`src/rtl/video_timing_pkg.sv`:
```
// Raster timing descriptors shared by the video timing generator and its users.
package video_timing_pkg;

    typedef struct packed {
        logic [15:0] h_active;
        logic [15:0] h_fp;
        logic [15:0] h_sync;
        logic [15:0] h_bp;
        logic [15:0] v_active;
        logic [15:0] v_fp;
        logic [15:0] v_sync;
        logic [15:0] v_bp;
        logic        h_pol;
        logic        v_pol;
    } video_timing_t;

    localparam video_timing_t TIMING_1280x720 = '{
        h_active: 16'd1280, h_fp: 16'd110, h_sync: 16'd40, h_bp: 16'd220,
        v_active: 16'd720,  v_fp: 16'd5,   v_sync: 16'd5,  v_bp: 16'd20,
        h_pol: 1'b1, v_pol: 1'b1};

    localparam video_timing_t TIMING_640x480 = '{
        h_active: 16'd640, h_fp: 16'd16, h_sync: 16'd96, h_bp: 16'd48,
        v_active: 16'd480, v_fp: 16'd10, v_sync: 16'd2,  v_bp: 16'd33,
        h_pol: 1'b0, v_pol: 1'b0};

    localparam video_timing_t TIMING_TINY = '{
        h_active: 16'd8, h_fp: 16'd2, h_sync: 16'd2, h_bp: 16'd2,
        v_active: 16'd4, v_fp: 16'd1, v_sync: 16'd1, v_bp: 16'd1,
        h_pol: 1'b1, v_pol: 1'b0};

    function automatic logic [17:0] h_total(input video_timing_t t);
        return 18'(t.h_active) + 18'(t.h_fp) + 18'(t.h_sync) + 18'(t.h_bp);
    endfunction

    function automatic logic [17:0] v_total(input video_timing_t t);
        return 18'(t.v_active) + 18'(t.v_fp) + 18'(t.v_sync) + 18'(t.v_bp);
    endfunction

    function automatic logic fields_ok(input video_timing_t t);
        return (t.h_active != 16'd0) && (t.h_fp != 16'd0) && (t.h_sync != 16'd0) &&
               (t.h_bp != 16'd0) && (t.v_active != 16'd0) && (t.v_fp != 16'd0) &&
               (t.v_sync != 16'd0) && (t.v_bp != 16'd0);
    endfunction

endpackage

```
`src/rtl/video_pipe_delay.sv`:
```
// Enable-gated shift register of DEPTH stages; DEPTH=0 is a plain wire.
// Synchronous clear loads clr_val into every stage.
module video_pipe_delay #(
    parameter int WIDTH = 1,
    parameter int DEPTH = 1
) (
    input  logic             pixel_clk,
    input  logic             rst,
    input  logic             clken,
    input  logic [WIDTH-1:0] clr_val,
    input  logic [WIDTH-1:0] d,
    output logic [WIDTH-1:0] q
);

    generate
        if (DEPTH == 0) begin : g_bypass
            logic unused_ctl;
            assign unused_ctl = ^{pixel_clk, rst, clken, clr_val};
            assign q = d;
        end else begin : g_shift
            logic [WIDTH-1:0] stages [DEPTH];

            always_ff @(posedge pixel_clk) begin
                if (rst) begin
                    for (int i = 0; i < DEPTH; i++) stages[i] <= clr_val;
                end else if (clken) begin
                    stages[0] <= d;
                    for (int i = 1; i < DEPTH; i++) stages[i] <= stages[i-1];
                end
            end

            assign q = stages[DEPTH-1];
        end
    endgenerate

endmodule

```
`src/rtl/video_timing_gen.sv`:
```
// Dual-mode raster timing generator; mode switches only at the (0,0) frame wrap.
// Outputs are registered plus PIPE_DELAY extra enabled stages, all fields aligned.
module video_timing_gen
    import video_timing_pkg::*;
#(
    parameter int            HW         = 12,
    parameter int            VW         = 11,
    parameter video_timing_t MODE0      = TIMING_1280x720,
    parameter video_timing_t MODE1      = TIMING_640x480,
    parameter int            PIPE_DELAY = 0
) (
    input  logic          pixel_clk,
    input  logic          rst,
    input  logic          clken,
    input  logic          mode_sel,
    output logic          mode_cur,
    output logic          hsync,
    output logic          vsync,
    output logic          active,
    output logic          fsync,
    output logic          lsync,
    output logic [HW-1:0] hpos,
    output logic [VW-1:0] vpos
);

    if (PIPE_DELAY < 0 || PIPE_DELAY > 8) begin : g_bad_delay
        $error("video_timing_gen: PIPE_DELAY must be 0..8");
    end
    if (int'(h_total(MODE0)) > (1 << HW) || int'(h_total(MODE1)) > (1 << HW)) begin : g_bad_hw
        $error("video_timing_gen: horizontal total exceeds counter range");
    end
    if (int'(v_total(MODE0)) > (1 << VW) || int'(v_total(MODE1)) > (1 << VW)) begin : g_bad_vw
        $error("video_timing_gen: vertical total exceeds counter range");
    end
    if (!fields_ok(MODE0) || !fields_ok(MODE1)) begin : g_bad_field
        $error("video_timing_gen: every timing field must be >= 1");
    end

    // hs/vs are stored already polarity-applied so every stage carries final levels
    typedef struct packed {
        logic          mode;
        logic          act;
        logic          hs;
        logic          vs;
        logic          fs;
        logic          ls;
        logic [HW-1:0] hpos;
        logic [VW-1:0] vpos;
    } stage_t;

    logic [HW-1:0] h;
    logic [VW-1:0] v;
    logic          mode_q;
    video_timing_t tim;
    logic [17:0]   hx, vx, hs_beg, hs_end, vs_beg, vs_end;
    logic          h_last, v_last;
    stage_t        dec, clr, s1, s_out;

    assign tim    = mode_q ? MODE1 : MODE0;
    assign hx     = 18'(h);
    assign vx     = 18'(v);
    assign h_last = (hx == h_total(tim) - 18'd1);
    assign v_last = (vx == v_total(tim) - 18'd1);
    assign hs_beg = 18'(tim.h_active) + 18'(tim.h_fp);
    assign hs_end = hs_beg + 18'(tim.h_sync);
    assign vs_beg = 18'(tim.v_active) + 18'(tim.v_fp);
    assign vs_end = vs_beg + 18'(tim.v_sync);

    always_ff @(posedge pixel_clk) begin
        if (rst) begin
            h      <= '0;
            v      <= '0;
            mode_q <= mode_sel;
        end else if (clken) begin
            if (h_last) begin
                h <= '0;
                if (v_last) begin
                    v      <= '0;
                    mode_q <= mode_sel;
                end else begin
                    v <= v + VW'(1);
                end
            end else begin
                h <= h + HW'(1);
            end
        end
    end

    always_comb begin
        dec      = '0;
        dec.mode = mode_q;
        dec.act  = (hx < 18'(tim.h_active)) && (vx < 18'(tim.v_active));
        dec.hs   = ((hx >= hs_beg) && (hx < hs_end)) ^ ~tim.h_pol;
        dec.vs   = ((vx >= vs_beg) && (vx < vs_end)) ^ ~tim.v_pol;
        dec.fs   = (h == '0) && (v == '0);
        dec.ls   = (h == '0);
        dec.hpos = h;
        dec.vpos = v;
    end

    // Cleared stages show idle sync levels of the mode being loaded
    always_comb begin
        clr      = '0;
        clr.mode = mode_sel;
        clr.hs   = mode_sel ? ~MODE1.h_pol : ~MODE0.h_pol;
        clr.vs   = mode_sel ? ~MODE1.v_pol : ~MODE0.v_pol;
    end

    always_ff @(posedge pixel_clk) begin
        if (rst)        s1 <= clr;
        else if (clken) s1 <= dec;
    end

    video_pipe_delay #(
        .WIDTH($bits(stage_t)),
        .DEPTH(PIPE_DELAY)
    ) u_pipe (
        .pixel_clk(pixel_clk),
        .rst      (rst),
        .clken    (clken),
        .clr_val  (clr),
        .d        (s1),
        .q        (s_out)
    );

    assign mode_cur = s_out.mode;
    assign active   = s_out.act;
    assign hsync    = s_out.hs;
    assign vsync    = s_out.vs;
    assign fsync    = s_out.fs;
    assign lsync    = s_out.ls;
    assign hpos     = s_out.hpos;
    assign vpos     = s_out.vpos;

endmodule

```
`config.mk`:
```
export PLATFORM = asap7
export DESIGN_NAME = video_timing_gen
export DESIGN_NICKNAME = d
export VERILOG_FILES = /design/src/rtl/video_timing_pkg.sv /design/src/rtl/video_pipe_delay.sv /design/src/rtl/video_timing_gen.sv
export SDC_FILE = /design/constraint.sdc
export NUM_CORES = 1
export LEC_CHECK = 0
export BUFFER_PORTS_ARGS = -buffer_cell BUFx2_ASAP7_75t_R
export CAP_MARGIN = 10
export CORE_ASPECT_RATIO = 0.5
export CORE_MARGIN = 0.75
export CORE_UTILIZATION = 42
export CORNER = BC
export DETAILED_ROUTE_END_ITERATION = 10
export PLACE_DENSITY_LB_ADDON = 0.08
export REMOVE_ABC_BUFFERS = 1
export SYNTH_ARGS = -nofsm -noshare
export SYNTH_HDL_FRONTEND = slang
export SYNTH_SLANG_ARGS = --single-unit
```
`constraint.sdc`:
```
# times in ps, capacitances in fF
create_clock -name pixel_clk -period 540 [get_ports pixel_clk]
set_clock_uncertainty 5 [all_clocks]
set_input_delay 108 -clock pixel_clk [delete_from_list [all_inputs] [get_ports pixel_clk]]
set_output_delay 108 -clock pixel_clk [all_outputs]
set_load 2 [all_outputs]
```
; After elaboration in Yosys (flattened, before gate mapping)
; Cells that the tools add are included.
[word_totals]
register_bits = 53
in_bits = 4
output_inout_bits = 29
wordCells = 54
[op_classes]
n_addsub = 10
n_lt_le_gt_ge = 6
n_eq_ne = 2
muxes = 10
bitwise = 4
reduce_logical = 11
[ops]
columns = operator, n
row1 = 125-bit 2-to-1 mux, 1
row2 = 29-bit 2-to-1 mux, 2
row3 = 17-bit by 16-bit adder with 18-bit output, 2
row4 = 18-bit by 16-bit adder with 18-bit output, 2
row5 = "18-bit by 1-bit subtractor with 18-bit output, second input constant", 2
row6 = 11-bit by 18-bit equality test with 1-bit output, 1
row7 = 12-bit by 18-bit equality test with 1-bit output, 1
row8 = 11-bit by 18-bit < comparator with 1-bit output, 1
row9 = 12-bit by 18-bit < comparator with 1-bit output, 1
row10 = 11-bit by 16-bit adder with 17-bit output, 1
row11 = 16-bit by 16-bit adder with 17-bit output, 1
row12 = 11-bit by 17-bit greater-or-equal comparator with 1-bit output, 1
row13 = 12-bit by 17-bit greater-or-equal comparator with 1-bit output, 1
row14 = 11-bit by 16-bit < comparator with 1-bit output, 1
row15 = "12-bit by 1-bit adder with 12-bit output, second input constant", 1
row16 = 12-bit zero test, 1
row17 = 12-bit by 11-bit < comparator with 1-bit output, 1
row18 = 12-bit 2-to-1 mux, 1
row19 = "11-bit by 1-bit adder with 11-bit output, second input constant", 1
row20 = 11-bit zero test, 1
row21 = 11-bit 2-to-1 mux, 1
row22 = 2-bit nonzero test, 3
row23 = 1-bit 2-to-1 mux, 5
row24 = 1-bit logical AND, 4
row25 = 4 further kinds, 6

; Depth between registers and ports, before layout
[logic_depth]
word_depth = 10
depth_mapped = 8
mapped_depth_nobuf = 6

; By module
; From an unflattened synthesis, not the netlist that was laid out.
[unflattened]
cells_unflattened = 373
area_unflattened_um2 = 44.119
[modules_own_cells]
columns = module, instances, cells_each, area_per_inst_um2, seq_area_each_um2
row1 = video_timing_gen, 1, 344, 42.005, 15.455
row2 = video_pipe_delay, 1, 29, 2.114, 0.000

; Least setup slack after synthesis
; No wires, ideal clock.
[synth_path]
kind = input to register
start = input port clken
end = register v[6]
setup_time_ps = 15.2
arrival_ps = 277.4
t_required_ps = 519.8
path_slack_ps = 242.4
path_stages = 8
n_path_buf = 2
path_cell_list = BUFx2 INVx2 OR5x1 AO21x1 OR5x1 BUFx6f OAI21x1 AND3x2
[synth_via]
elab_chain_cells = 1
[synth_lines]
columns = item, line_no
row1 = start: declaration, video_timing_gen.sv:14  ; input logic clken,
row2 = 2-bit AND reduction (no source line), -
row3 = end signal: assignment, video_timing_gen.sv:81  ; v <= v + VW'(1);
row4 = end: declaration, video_timing_gen.sv:52  ; logic [VW-1:0] v;
; No other way between the ends.
; A chain may end at the register's enable or synchronous reset.

; Final worst setup path
[layout_path]
start = register mode_q
end = register v[8]
[layout_via]
elab_chain_cells = 7
word_cells_on_any_way = 13
classes_between = add/sub: 8 / eq/ne: 2 / mux: 2 / reduce/logical: 1
[layout_lines]
columns = item, line_no
row1 = start: declaration, video_timing_gen.sv:53  ; logic mode_q;
row2 = start signal: assignment, video_timing_gen.sv:73  ; mode_q <= mode_sel;
row3 = start signal: assignment, video_timing_gen.sv:79  ; mode_q <= mode_sel;
row4 = 125-bit 2-to-1 mux (*), video_timing_gen.sv:59  ; assign tim = mode_q ? MODE1 : MODE0;
row5 = 16-bit by 16-bit adder with 17-bit output / 11-bit by 16-bit adder with 17-bit output (equally long branches), "video_timing_pkg.sv:37, video_timing_pkg.sv:33"
row6 = "17-bit by 16-bit adder with 18-bit output, on equally long branches", "video_timing_pkg.sv:37, video_timing_pkg.sv:33"
row7 = "18-bit by 16-bit adder with 18-bit output, on equally long branches", "video_timing_pkg.sv:37, video_timing_pkg.sv:33"
row8 = "18-bit by 1-bit subtractor with 18-bit output, on equally long branches", "video_timing_gen.sv:63, video_timing_gen.sv:62"
row9 = 11-bit by 18-bit equality test with 1-bit output / 12-bit by 18-bit equality test with 1-bit output (equally long branches), "video_timing_gen.sv:63, video_timing_gen.sv:62"
row10 = 11-bit 2-to-1 mux / 2-bit AND reduction (equally long branches), -
; Mark *: on every way between the ends. The rest lies on a longest branch, timed or not.

==> impl_metrics.ini <==
[global_route]
gr-total-overflow = 0
grt_pass1_vias = 2629
grtUsageTotal = 0.0720
grt_pass1_wl_um = 1260
grt_max_degree = 52

[synth]
synth_top_area_cell = DFFHQNx1
synth_flop_cell = DFFHQNx1
async_reset_ff_frac = 0
yosys-top-cells-count = DFFHQNx1, INVx1, NAND2x1
synth_top_area_frac = 0.368
synth_warnings = 1
ys_seq_area_frac = 0.368
ys_ff_latch = 53
synth.distinct_cells = 34
syn_area_um2 = 42.0
synth_area_leaders = DFFHQNx1, NAND2x1, OA211x2
synth.most_common_cell = DFFHQNx1
synth_cells = 343
avgSynthCellArea_um2 = 0.122

[critical_path]
start_kind = register
cp.arrival_ps = 361
ff2ff_path_depth = 6
crit_path_max_incr_delay_ps = 89
worstReg2RegStart = mode_q$_DFFE_PP_
required_ps = 572
crit_chain = INVx1 -> OR4x1 -> AND2x4 -> OR5x1 -> OAI21x1 -> AND3x2
worstPathMaxFanout = 22
crit_type = reg2reg
cpMaxStageDelayCell = DFFHQNx1
reg2reg_slack_ps = 211
r2r-end = v[8]$_SDFFE_PP0P_
end_kind = register

[route]
vias = 2887
wl_m2_um = 347
viasPerCell = 7.22
ant_nets = 0
drc = 0
dr.pass1.iters = 3
first_iter_violations = 64
m4RoutedLength_um = 56
routed_wl_um = 765
wire_per_inst_um = 1.91
wl_m3_um = 342

[cells_and_area]
final_cells = 400
fin_util = 0.461
drive_above_1_share = 0.311
nets = 353
syn_to_final_growth_pct = 4.52
n_antenna_cell = 0
design_area_um2 = 43.9

[power_and_ir_drop]
intPower_mw = 0.201
power_mw = 0.270
power.leakage_nw = 26.8
power_switching_share = 0.258
power_frac_clock = 0.280
p_seq_frac = 0.580
vdd_drop_max_mv = 1.38
comb_power_share = 0.139
power_switching_mw = 0.0697
power_density_nw_per_um2 = 6170

[cts]
cts_setup_buffers = 0
cts_buffers = 5
hold_buffers = 0
clock_latency_ps = 45
htree_levels = 2
clockBufferDepth = 2
cts_resized = 0
clkTransAtPathRegs_ps = 21
clock-sinks = 53
cts_tree = done
root_buffer = BUFx4

[timing]
layout_setup_ws_ps = 211
rsz0062_at_grt = false
setup_viol = 0
finalHoldWorstSlack_ps = 39.3
slew_headroom = 0.483
fin_crit_sh = 0.609
min_period_ps = 329
hold_violations = 0
max_freq_mhz = 3040
drv_slew = 0
finalSetupTns_ps = 0
tightest_slew_ps = 165

[floorplan]
start_util = 0.441
die-area_um2 = 134
core_um2 = 95.1
fp.dieW_um = 15.6
std_cell_rows = 25
die_y_um = 8.57
num_io_pins = 33

[run_status]
status = completed

[min_path]
worstHoldStart = s1[27]$_SDFFE_PP0P_
holdPathStages = 2
hold_path_end = s1[27]$_SDFFE_PP0P_
min_path_type = reg2reg

[placed_design]
hpwl_um = 526
dp_slack_ps = 207
place_area_um2 = 43.1
placed_cells = 392
port_buffers = 32
gp_congestion = 0.585

[flow_run]
drv_cap = 0
flip-flops by register name, indices dropped and copies added (netlist names):
register	count
s1	29
h	12
mode_q	1
v	11
how the worst max path moves through the flow:
stage | to | start | slack, ps
2_1_floorplan | v[6]$_SDFFE_PP0P_ | mode_q$_DFFE_PP_ | 235
3_3_place_gp | v[6]$_SDFFE_PP0P_ | mode_q$_DFFE_PP_ | 216
3_5_place_dp | v[6]$_SDFFE_PP0P_ | mode_q$_DFFE_PP_ | 207
4_1_cts | v[8]$_SDFFE_PP0P_ | mode_q$_DFFE_PP_ | 211
5_1_grt | v[8]$_SDFFE_PP0P_ | mode_q$_DFFE_PP_ | 199
6_report | v[8]$_SDFFE_PP0P_ | mode_q$_DFFE_PP_ | 211
power groups by stage:
stage / clock network, mW / registers (mW) / logic [mW]
after floorplan: 0 / 0.162 / 0.0259
after global placement: 0 / 0.163 / 0.0376
after detailed placement: 0 / 0.163 / 0.0379
after CTS: 0.0773 / 0.157 / 0.0380
after global routing: 0.0821 / 0.157 / 0.0399
final: 0.0758 / 0.157 / 0.0377
layer usage:
layer  vias to the layer above  share of wire  GRT usage
M4                          25          0.073     0.0242
M7                           -              0          0
M6                           0              0          0
M2                        1550           0.45      0.179
M3                         140           0.45      0.131
M1                        1170              -          -
M5                           2          0.022     0.0156
critical path, delay by kind of cell, from the launching register on:
family / cells / cell delay, ps
and+or+nand+nor: 4 / 143
DFF: 1 / 89
buffers and inverters: 1 / 65
AOI/OAI and AO/OA: 1 / 15
cell usage in the layout (no fill, tap or decap), drive strengths merged, types with 2 or more instances in the layout:
master and count:
NOR2 4, DFFHQN 53, AO21 19, NOR3 2, XOR2 4, OAI21 9
XNOR2 5, AND2 13, INV 47, OR4 10, AOI21 4, AND4 7
AOI221 2, AND3 16, AO22 3, BUF 41, OR2 4, OR5 3
OA22 2, OR3 20, NAND2 35, AND5 3, OA21 17, OA211 20
AO32 4
final cells by class:
cell class              count  area (µm²)
fillers                   495        51.3
clock buffers               8       0.729
inverters                  47        2.07
flip-flops and latches     53        15.5
multi-input cells         209        21.7
well taps                  50        1.46
repair buffers             33        2.42
cells by family after synthesis:
| family | after synthesis | synth area share |
|---|---|---|
| xor+xnor | 9 | 0.0351 |
| compound gates | 83 | 0.223 |
| simple gates | 117 | 0.260 |
| flops | 53 | 0.368 |
| buf+inv | 81 | 0.114 |
Power figures use the tool's default switching activity.
